File: src/rtl/pipeline_stall_controller.sv
// Pipeline stall/flush controller for the 5-stage core.
// Turns hazard, redirect and halt requests into per-stage enables. It also
// arbitrates the data-memory bus with the DMA engine by cycle stealing, and
// keeps saturating stall/flush counters for performance debug.
module pipeline_stall_controller #(
  parameter int CNT_W     = 16,
  parameter int GRANT_DLY = 1    // 1..3 idle cycles before the grant
) (
  input  logic             clk,
  input  logic             reset_n,
  input  logic             data_hazard,
  input  logic             id_jump,
  input  logic             ex_mispredict,
  input  logic             id_halt,
  input  logic             mem_busy,
  input  logic             dma_br,
  output logic             dma_bg,
  output logic             pc_write,
  output logic             if_id_write,
  output logic             if_id_flush,
  output logic             id_ex_bubble,
  output logic             pipe_freeze,
  output logic             halted,
  output logic [CNT_W-1:0] stall_cycles,
  output logic [CNT_W-1:0] flush_events
);

  typedef enum logic       {RUN, HALT} runState_t;
  typedef enum logic [1:0] {BUS_IDLE, BUS_WAIT, BUS_GRANT} busState_t;

  localparam logic [1:0] WAIT_RELOAD = 2'(GRANT_DLY - 1);

  runState_t  runState, runNext;
  busState_t  busState, busNext;
  logic [1:0] waitCnt, waitNext;

  // State registers; dma_bg and halted are flops so they drop straight off reset.
  always_ff @(posedge clk or negedge reset_n) begin
    if (!reset_n) begin
      runState <= RUN;
      busState <= BUS_IDLE;
      waitCnt  <= '0;
      dma_bg   <= 1'b0;
      halted   <= 1'b0;
    end else begin
      runState <= runNext;
      busState <= busNext;
      waitCnt  <= waitNext;
      dma_bg   <= (busNext == BUS_GRANT);
      halted   <= (runNext == HALT);
    end
  end

  // Bus arbitration: the DMA only gets the bus after GRANT_DLY consecutive
  // cycles in which MEM leaves it idle; any MEM access restarts the wait.
  always_comb begin
    busNext  = busState;
    waitNext = waitCnt;
    case (busState)
      BUS_IDLE: begin
        if (dma_br) begin
          busNext  = BUS_WAIT;
          waitNext = WAIT_RELOAD;
        end
      end
      BUS_WAIT: begin
        if (!dma_br)               busNext  = BUS_IDLE;
        else if (mem_busy)         waitNext = WAIT_RELOAD;
        else if (waitCnt == 2'd0)  busNext  = BUS_GRANT;
        else                       waitNext = waitCnt - 2'd1;
      end
      BUS_GRANT: begin
        if (!dma_br) busNext = BUS_IDLE;
      end
      default: busNext = BUS_IDLE;
    endcase
  end

  // MEM wants the bus while the DMA owns it: everything past ID must hold.
  assign pipe_freeze = (busState == BUS_GRANT) && mem_busy;

  // Stage control, strict priority: freeze, mispredict, hazard, jump, halt.
  always_comb begin
    runNext      = runState;
    pc_write     = 1'b1;
    if_id_write  = 1'b1;
    if_id_flush  = 1'b0;
    id_ex_bubble = 1'b0;
    if (runState == HALT) begin
      pc_write     = 1'b0;
      if_id_write  = 1'b0;
      id_ex_bubble = 1'b1;
    end else if (pipe_freeze) begin
      pc_write    = 1'b0;
      if_id_write = 1'b0;
    end else if (ex_mispredict) begin
      // ID holds a wrong-path instruction, so its hazard/jump/halt is moot.
      if_id_flush  = 1'b1;
      id_ex_bubble = 1'b1;
    end else if (data_hazard) begin
      pc_write     = 1'b0;
      if_id_write  = 1'b0;
      id_ex_bubble = 1'b1;
    end else if (id_jump) begin
      if_id_flush = 1'b1;
    end else if (id_halt) begin
      pc_write    = 1'b0;
      if_id_write = 1'b0;
      runNext     = HALT;
    end
  end

  // Saturating performance counters; halted cycles are not stalls.
  always_ff @(posedge clk or negedge reset_n) begin
    if (!reset_n) begin
      stall_cycles <= '0;
      flush_events <= '0;
    end else begin
      if (runState == RUN && !pc_write && stall_cycles != '1)
        stall_cycles <= stall_cycles + CNT_W'(1);
      if (if_id_flush && flush_events != '1)
        flush_events <= flush_events + CNT_W'(1);
    end
  end

endmodule

File: config.mk
export PLATFORM = asap7
export DESIGN_NAME = pipeline_stall_controller
export DESIGN_NICKNAME = d
export VERILOG_FILES = /design/src/rtl/pipeline_stall_controller.sv
export SDC_FILE = /design/constraint.sdc
export NUM_CORES = 1
export LEC_CHECK = 0
export BUFFER_PORTS_ARGS = -buffer_cell BUFx4_ASAP7_75t_R
export CAP_MARGIN = 0
export CORE_UTILIZATION = 59
export CORNER = WC
export DETAILED_ROUTE_END_ITERATION = 8
export PLACE_DENSITY = 0.95
export SLEW_MARGIN = 40
export SYNTH_ARGS = -nofsm -noshare
export SYNTH_HDL_FRONTEND = slang
export SYNTH_SLANG_ARGS = --single-unit
File: constraint.sdc
# times in ps, capacitances in fF
create_clock -name clk -period 1200 [get_ports clk]
set_clock_uncertainty 20 [all_clocks]
set_input_delay 240 -clock clk [delete_from_list [all_inputs] [get_ports clk]]
set_output_delay 240 -clock clk [all_outputs]
set_load 2 [all_outputs]
== Word level (Yosys, flattened, before mapping) ==
Cells that the tools add are included.
Operators by class
  reductions and logical operators: 9
  add/sub/neg operators: 3
  eq/ne operators: 8
  muxes and demuxes: 32
  bitwise gates (word level): 1
Operator list (number)
  16-bit by 1-bit adder with 16-bit output, second input constant: 2
  16-bit inequality test, second input constant: 2
  1-bit 2-to-1 mux: 21
  2-bit 2-to-1 mux: 9
  2-bit case mux with 3 select lines: 1
  2-bit == test, second input constant: 2
  1-bit logical AND: 4
  2-bit zero test: 2
  2-bit inequality test, second input constant: 2
  2-bit case mux with 2 select lines: 1
  4-bit AND reduction: 1
  3-bit inequality test, second input constant: 1
  2-bit by 1-bit == test with 1-bit output, second input constant: 1
  2-bit nonzero test: 1
  2-bit by 1-bit subtractor with 2-bit output, second input constant: 1
  1-bit zero test: 1
  1-bit inverter: 1
Storage, ports and cells
  flip-flop bits (word level): 38
  input bits: 8

== Depth between registers and ports, before layout ==
Gate-level depths: netlist (run 1).
  depth after elaboration: 9
  mapped depth: 7
  depth with buffers taken out: 7

== Worst setup path after synthesis (run 1) ==
Ideal clock, no wire load.
  path type: in2out
  from: input mem_busy
  to: output pc_write
  data required time: 940.0 ps
  cell stages on the path: 4
  path buffers: 2
  slack: 537.1 ps
  arrival: 402.9 ps
  path through: NAND3x1 OA211x2 BUFx2 BUFx2
Between the ends
  word-level cells in the longest chain between the ends: 3
RTL lines
  from (decl): line 15  | input logic mem_busy,
  1-bit logical AND: line 80  | assign pipe_freeze = (busState == BUS_GRANT) && mem_busy;
  1-bit 2-to-1 mux (2 in series)
  to (decl): line 18  | output logic pc_write,
No other way between the ends.

== Final worst setup path (run 1) ==
  from: input mem_busy
  to: output if_id_flush
Between the ends
  word-level cells in the longest chain between the ends: 3
RTL lines
  1-bit logical AND: line 80
  1-bit 2-to-1 mux: line 93  | end else if (pipe_freeze) begin
  1-bit 2-to-1 mux: line 89  | if (runState == HALT) begin
  to (decl): line 20  | output logic if_id_flush,
No other way between the ends.

==> results of run 1 <==
-- power by group --
| part | total (mW) | switching, mW | internal [mW] |
|---|---|---|---|
| registers | 0.0356 | 0.00567 | 0.0298 |
| logic | 0.0254 | 0.0112 | 0.0138 |
| clock network | 0.0193 | 0.00884 | 0.0104 |
-- worst max-delay path, cell delays in order --
cell                 delay (ps)
BUFx4_ASAP7_75t_R            38
NAND3x1_ASAP7_75t_R          53
NAND3x1_ASAP7_75t_R          37
INVx2_ASAP7_75t_R            28
BUFx4_ASAP7_75t_R            43
-- cells by family after synthesis --
| group | synth area share (%) |
|---|---|
| buffers and inverters | 7.75 |
| xor gates and xnor gates | 11.1 |
| other | 0.158 |
| DFF | 50.7 |
| AOI/OAI and AO/OA | 9.18 |
| and+or+nand+nor | 21.0 |
-- layout by cell type (no fill, tap or decap), types with 2 or more instances in the layout --
cell                     Yosys  layout
AOI21x1_ASAP7_75t_R          5       5
XNOR2x2_ASAP7_75t_R         17      17
NOR2x1_ASAP7_75t_R           8       8
BUFx2_ASAP7_75t_R            4       5
OR5x1_ASAP7_75t_R            6       6
BUFx4_ASAP7_75t_R            0      46
NAND3x1_ASAP7_75t_R          2       2
NAND2x1_ASAP7_75t_R          5       5
OA211x2_ASAP7_75t_R          2       2
OA21x2_ASAP7_75t_R           2       2
BUFx8_ASAP7_75t_R            0       2
OAI21x1_ASAP7_75t_R          8       8
DFFASRHQNx1_ASAP7_75t_R     37      37
AO21x1_ASAP7_75t_R           5       5
TIEHIx1_ASAP7_75t_R          1      37
XNOR2x1_ASAP7_75t_R          2       2
AND4x1_ASAP7_75t_R           3       3
OR2x2_ASAP7_75t_R            2       2
AND2x2_ASAP7_75t_R           8       8
OR3x1_ASAP7_75t_R           11      11
OR4x1_ASAP7_75t_R           10      10
AND3x1_ASAP7_75t_R           4       4
INVx1_ASAP7_75t_R           39      39
-- sequential cells by signal, indices dropped and copies added (netlist names) --
| register | cells |
|---|---|
| runState | 1 |
| busState | 2 |
| flush_events | 16 |
| waitCnt | 2 |
| stall_cycles | 16 |
-- layout make-up --
class	count	area share, %
sequential	37	39.1
multi-input combinational	102	31.8
timing repair buffer	46	13.1
inverter	40	4.91
tie	37	4.51
tap	50	4.06
clock buffer	8	2.56
-- metrics by stage --
step                hold WS (ps)  instances  util [%]  total power, mW  instance area, um^2
floorplan                   56.5        221         -           0.0506                 29.2
finish                      61.9        320      78.2           0.0802                 35.9
global placement            59.8        312      76.2           0.0613                 35.0
CTS                         63.2        320      78.2           0.0808                 35.9
detailed placement          64.3        312      76.2           0.0618                 35.0
global route                65.4        320      78.2           0.0830                 35.9
-- Yosys cell counts (3+ instances only) --
cell	n
OR5x1_ASAP7_75t_R	6
INVx1_ASAP7_75t_R	39
AND2x2_ASAP7_75t_R	8
DFFASRHQNx1_ASAP7_75t_R	37
XNOR2x2_ASAP7_75t_R	17
NOR2x1_ASAP7_75t_R	8
OR4x1_ASAP7_75t_R	10
OAI21x1_ASAP7_75t_R	8
AND3x1_ASAP7_75t_R	4
AOI21x1_ASAP7_75t_R	5
AO21x1_ASAP7_75t_R	5
NAND2x1_ASAP7_75t_R	5
BUFx2_ASAP7_75t_R	4
OR3x1_ASAP7_75t_R	11
AND4x1_ASAP7_75t_R	3
-- per-layer routing --
| metal | track usage [%] | wire length (um) | up-vias |
|---|---|---|---|
| M7 | 0 | 0 | - |
| M6 | 0 | 0 | 0 |
| M5 | 3.68 | 22 | 0 |
| M4 | 3.62 | 46 | 29 |
| M3 | 16.7 | 233 | 106 |
| M2 | 15.5 | 159 | 1017 |
| M1 | - | - | 725 |
-- how the worst max path moves through the flow --
stage | startpoint | to | slack (ps) | depth (start not counted)
after floorplan | mem_busy | pc_write | 537 | 4
after global placement | mem_busy | if_id_flush | 504 | 5
after detailed placement | mem_busy | if_id_flush | 502 | 5
after CTS | mem_busy | if_id_flush | 502 | 5
after global routing | mem_busy | if_id_flush | 495 | 5
final | mem_busy | if_id_flush | 500 | 5
==> reports/summary.md, run 1 <==
The run finished with clean final reports. The clock passes through at most 2 buffers. The top flip-flop cell by instance count after synthesis is DFFASRHQNx1_ASAP7_75t_R.

In this run the post-CTS setup repair buffer count came out at 0. The critical path in this run is classified as input pin to output pin. The area added between synthesis and finish came out at 29.9%. The initial utilization of the core area, before any placement, comes to 60.2%.

The tools report the post-DP HPWL as 372 um. Entering global routing, the biggest net connects 38 pins. For this run, the post-layout net count is 277.

For the number of design-rule violations left by the first detailed-router iteration, the log shows 40. Of the cells placed in the final design, the portion with a size suffix greater than 1 is 32.2%. The cell area power density came out at 2230 nW/um^2. Fill cell instance count of the final layout: 241. The clock tree root driver cell is BUFx2_ASAP7_75t_R. The worst setup path is launched from an input pin. The first detailed-routing pass ran for 3 iterations. The quantity of I/O buffers inserted on ports was 46; the vias per cell was 5.87.

The final hold violation count is 0. In the finished design, the share of the clock period the worst path needs comes to 58.4%. Timing would allow up to 1430 MHz.

Ranked by total cell area, the synthesized netlist is headed by DFFASRHQNx1_ASAP7_75t_R 51%, XNOR2x2_ASAP7_75t_R 9.9%, INVx1_ASAP7_75t_R 6.2%. Setup repair after global routing left no endpoint under its margin. Registers take 14.0 um^2.

After detailed routing, the average wire length per cell comes to 1.44 um. The count of standard-cell rows was 25. The worst hold path begins at waitCnt[1]. For the remaining max-slew budget at the tightest pin, the log shows 54.0%. The logs give 500 ps for the worst setup margin and 45.9 um^2 for the floorplan core area. After clock tree synthesis, the clock-pin slew on the worst setup and hold paths is 51 ps.

The tightest min-delay check is of the register to register type. TritonCTS built the clock tree. The cell count of the worst hold path came out at 1.

The worst-case hold path end point was waitCnt[1]. The peak supply drop was 556 uV. In the final layout, the multi-input gates occupy 11.4 um^2.

Arrival time at the worst endpoint: 440 ps. During I/O placement, the number of pins put on the boundary was 47. Of all nets on the critical path, the largest fanout is 6.

In this run the register-to-register setup slack is 635 ps. The kind of end point of the critical path is an output pin. The mean instance size in the synthesized netlist is 0.149 um^2. The slew at the pin closest to its max-slew limit is 147 ps, and the final critical delay including setup and external delays is 700 ps. The total negative setup slack is 0 ps, and the distinct cell type count after synthesis is 25. For this run, asynchronously set or reset flops after synthesis account for 100%. In the global route stage, overall resource usage came out at 8.08%. Synthesized netlist cell count: 185. The number of clock buffers added by TritonCTS is 5.

The worst path required time was 940 ps; the remaining routing DRC violations was 0. The first global-routing pass estimated 792 um of wire. The worst reg2reg path startpoint was flush_events[0]. Sequential cells were found to cover 50.7% of the synthesized design area.

The leakage power summed over all cells is 407 nW. The die is 8.84 um wide. The H-tree generated during clock tree synthesis spans 2 levels. For the total of warnings raised by yosys, the log shows 1. The die covers 78.2 um^2. The cell type with the highest aggregate area in the netlist was DFFASRHQNx1_ASAP7_75t_R.

The logs give 502 ps for the worst setup slack after placement and 0 for the number of maximum-capacitance constraint violations. In this run the remaining antenna-violating nets after routing total 0. The die outline height was 8.84 um.

The number of global-route vias before repair was 1815; the area of the mapped netlist was 27.6 um^2. The count of pins over their slew limit is 0. For the insertion delay to the later sink of the worst-skew pair, the log shows 78 ps. The top cell type by area accounts for 50.7% of the synthesized area. The number of storage elements in the synthesis netlist came out at 37. Setup violations remaining at the end of the flow were counted as 0.

For the worst flop-to-flop path, the logic depth is 6. The logs give 462 um for the final wirelength and 37 for the number of clock sinks seen by CTS. The number of vias in the routed layout is 1877.

The placer congestion estimate is 0.518, and the count of cells resized by post-cts repair is 0. The number of antenna diodes in the final layout is 0. The tools report the final global-route overflow total as 0. In this run, post-CTS hold repair placed 0 buffers. The tools report the reg-to-reg endpoint as flush_events[4].
No activity file was read; power rests on OpenSTA's default activity.
==> inputs of run 2 (changes only) <==
--- a/config.mk
+++ b/config.mk
@@ -7,10 +7,10 @@
 export LEC_CHECK = 0
 export BUFFER_PORTS_ARGS = -buffer_cell BUFx4_ASAP7_75t_R
 export CAP_MARGIN = 0
-export CORE_UTILIZATION = 59
+export CORE_UTILIZATION = 55
 export CORNER = WC
 export DETAILED_ROUTE_END_ITERATION = 8
-export PLACE_DENSITY = 0.95
+export PLACE_DENSITY = 0.9
 export SLEW_MARGIN = 40
 export SYNTH_ARGS = -nofsm -noshare
 export SYNTH_HDL_FRONTEND = slang
==> constraint.sdc (replaced) <==
# times in ps, capacitances in fF
create_clock -name clk -period 660 [get_ports clk]
set_clock_uncertainty 20 [all_clocks]
set_input_delay 132 -clock clk [delete_from_list [all_inputs] [get_ports clk]]
set_output_delay 132 -clock clk [all_outputs]
set_load 2 [all_outputs]
==> run 2 against run 1 <==
  * Final area did not move
  * Power is 82% higher
  * Sequential power up 82%
  * Via count rose by 0.59%
  * Global-route usage down 0.39 points
  * Clock power up 83%
  * Register-to-register slack got worse by 530 ps
  * Worst hold slack worse by 11 ps
  * Non-clock buffer count unchanged
  * Die area grew 5.6%
  * Critical path type is now register to register
==> reports/summary.md, run 2 (synthesis results as in run 1) <==
The remaining max-slew budget at the tightest pin was 54.6% (was 54.0%); the wire length on M4 was 57 um (was 46 um). The vias per cell is 5.90 (was 5.87), and the cell area power density is 4060 nW/um^2 (was 2230 nW/um^2). Worst reg2reg path startpoint: stall_cycles[1] (was flush_events[0]). The final critical delay including setup and external delays was 559 ps; the largest fanout on the critical path was 12 (was 6). The run gives 460 um (was 462 um) as the final wirelength. Worst setup path startpoint: stall_cycles[1] (was mem_busy). Derived from the worst setup path, the maximum achievable clock frequency is 1790 MHz. The count of pins over their slew limit was 0 (unchanged); the quantity of I/O buffers inserted on ports was 46 (unchanged). The final hold violation count is 0 (unchanged), and the insertion delay to the later sink of the worst-skew pair is 78 ps (about the same). The mean routed wirelength per cell was 1.44 um (about the same). For the length of the first detailed-routing pass in iterations, the log shows 2 (was 3). The slew at the pin closest to its max-slew limit came out at 145 ps (was 147 ps). The most common cell after layout, fill and taps aside is BUFx4_ASAP7_75t_R (unchanged).

Number of global-route vias before repair: 1773 (was 1815). The run finished with clean final reports. The logs give 58.3% (was 60.2%) for the effective utilization at floorplan and 0 (unchanged) for the post-CTS setup buffer count. The number of buffers created by CTS is 5 (unchanged).

The arrival time at the worst endpoint was 591 ps (was 440 ps); the number of maximum-capacitance constraint violations was 0 (unchanged). The x dimension of the die was 9.09 um (was 8.84 um); the post-DP HPWL was 369 um (was 372 um). The tools report the net count reported at finish as 277 (unchanged). For the number of diodes, the log shows 0 (unchanged). Total negative setup slack: 0 ps (unchanged).

Commonest cells after routing, fill and taps aside: 46 x BUFx4_ASAP7_75t_R, 39 x INVx1_ASAP7_75t_R, 37 x DFFASRHQNx1_ASAP7_75t_R, 37 x TIEHIx1_ASAP7_75t_R, 17 x XNOR2x2_ASAP7_75t_R (unchanged). TritonCTS built the clock tree. Category of the worst setup path launch point: a register (was an input pin). The count of cells resized by post-cts repair was 0 (unchanged). The peak supply drop came out at 1020 uV (was 556 uV). The class of the tightest hold or removal check is input pin to asynchronous set/reset pin (was register to register).

Largest registers in the final layout: flush_events (16), stall_cycles (16) (unchanged). The combined global-route utilization of all metal layers is 7.69% (was 8.08%). The die outline height came out at 9.09 um (was 8.84 um). The clock tree buffer depth was 2 (unchanged); the number of clock sinks seen by CTS was 37 (unchanged). The remaining routing DRC violations was 0 (unchanged). Area added between synthesis and finish: 29.9% (unchanged). The worst setup margin came out at 101 ps (was 500 ps). The total of endpoints with negative setup slack in the final report came out at 0 (unchanged). The run gives 25 (unchanged) as the count of standard-cell rows.

The run gives 101 ps (was 635 ps) as the worst reg-to-reg setup slack. The CTS H-tree depth was 2 (unchanged). The logs give 51.3 ps (was 61.9 ps) for the final hold slack and 35.9 um^2 (unchanged) for the cell area after layout. The tools report the reg-to-reg endpoint as stall_cycles[4] (was flush_events[4]).

The termination of the worst setup path is stall_cycles[4] (was if_id_flush). The kind of end point of the critical path was a register (was an output pin). The M2 wire length was 163 um (was 159 um). The tools report the cell area after placement as 35.0 um^2 (unchanged). The number of I/O pins is 47 (unchanged). The logs give 0.518 (about the same) for the placer congestion estimate and 38 (unchanged) for the pin count of the biggest net entering global routing. The fraction of layout cells with a size suffix above 1 is 32.2% (unchanged). The kind of critical path is register to register (was input pin to output pin). For the worst setup slack after placement, the log shows 113 ps (was 502 ps). The tools report the wire length of the first global-routing pass as 776 um (was 792 um).

The tools report the post-route antenna net violation count as 0 (unchanged). The total of hold buffers inserted after clock tree synthesis is 0 (unchanged). The worst path required time was 693 ps (was 940 ps); the worst reg-to-reg path cell count was 6 (unchanged).

The ratio of final minimum period to clock period came out at 84.6%. The overall die area was 82.6 um^2 (was 78.2 um^2). The leakage power summed over all cells was 407 nW (unchanged); the clock-pin transition on the worst setup and hold timing paths was 53 ps (was 51 ps).

The run gives 0 (unchanged) as the final global-route overflow total. The run gives 219 um (was 233 um) as the routed length on M3. The clock tree root driver cell was BUFx2_ASAP7_75t_R (unchanged).

The floorplan core area is 47.4 um^2 (was 45.9 um^2). The tools report the number of design-rule violations left by the first detailed-router iteration as 40 (unchanged). Setup repair after global routing left no endpoint under its margin. The tools report the number of vias in the routed layout as 1888 (was 1877).
[run 2: layout make-up]
class | instances | area (um^2)
clock buffer | 8 | 0.919
fill | 238 | 11.5
inverter | 40 | 1.76
multi-input combinational | 102 | 11.4
sequential | 37 | 14.0
tap | 50 | 1.46
tie | 37 | 1.62
timing repair buffer | 46 | 4.69
[run 2: how the worst min path moves through the flow]
stage	depth (start not counted)	start	slack, ps	endpoint
after CTS	1	reset_n	49	stall_cycles[4]
after detailed placement	1	waitCnt[1]	61	waitCnt[1]
after global routing	1	reset_n	45	stall_cycles[10]
after floorplan	1	waitCnt[1]	57	waitCnt[1]
after global placement	1	waitCnt[1]	62	waitCnt[1]
final	1	reset_n	51	stall_cycles[4]
[run 2: report_power, final]
group	internal [mW]	switching [mW]	total (mW)
logic	0.0251	0.0202	0.0456
registers	0.0542	0.0104	0.0647
clock network	0.0190	0.0164	0.0353
[run 2: layer usage]
layer | GRT usage [%] | part of all wire, % | vias up
M6 | 0 | 0 | 0
M3 | 14.7 | 48 | 133
M5 | 3.25 | 4.6 | 0
M1 | - | - | 722
M2 | 16.4 | 35 | 1000
M4 | 3.62 | 12 | 33
M7 | 0 | 0 | -
[run 2: metrics by stage]
stage          instances  utilization [%]  power (mW)
3_5_place_dp         312             73.8       0.112
4_1_cts              320             75.8       0.146
3_3_place_gp         312             73.8       0.111
6_report             320             75.8       0.146
2_1_floorplan        221                -      0.0917
5_1_grt              320             75.8       0.151
[run 2: worst max-delay path: stages (launching register included)]
cell,delay [ps]
DFFASRHQNx1_ASAP7_75t_R,131
OR5x1_ASAP7_75t_R,101
OR2x2_ASAP7_75t_R,56
OR3x1_ASAP7_75t_R,50
NAND2x1_ASAP7_75t_R,71
OR5x1_ASAP7_75t_R,68
XNOR2x2_ASAP7_75t_R,35
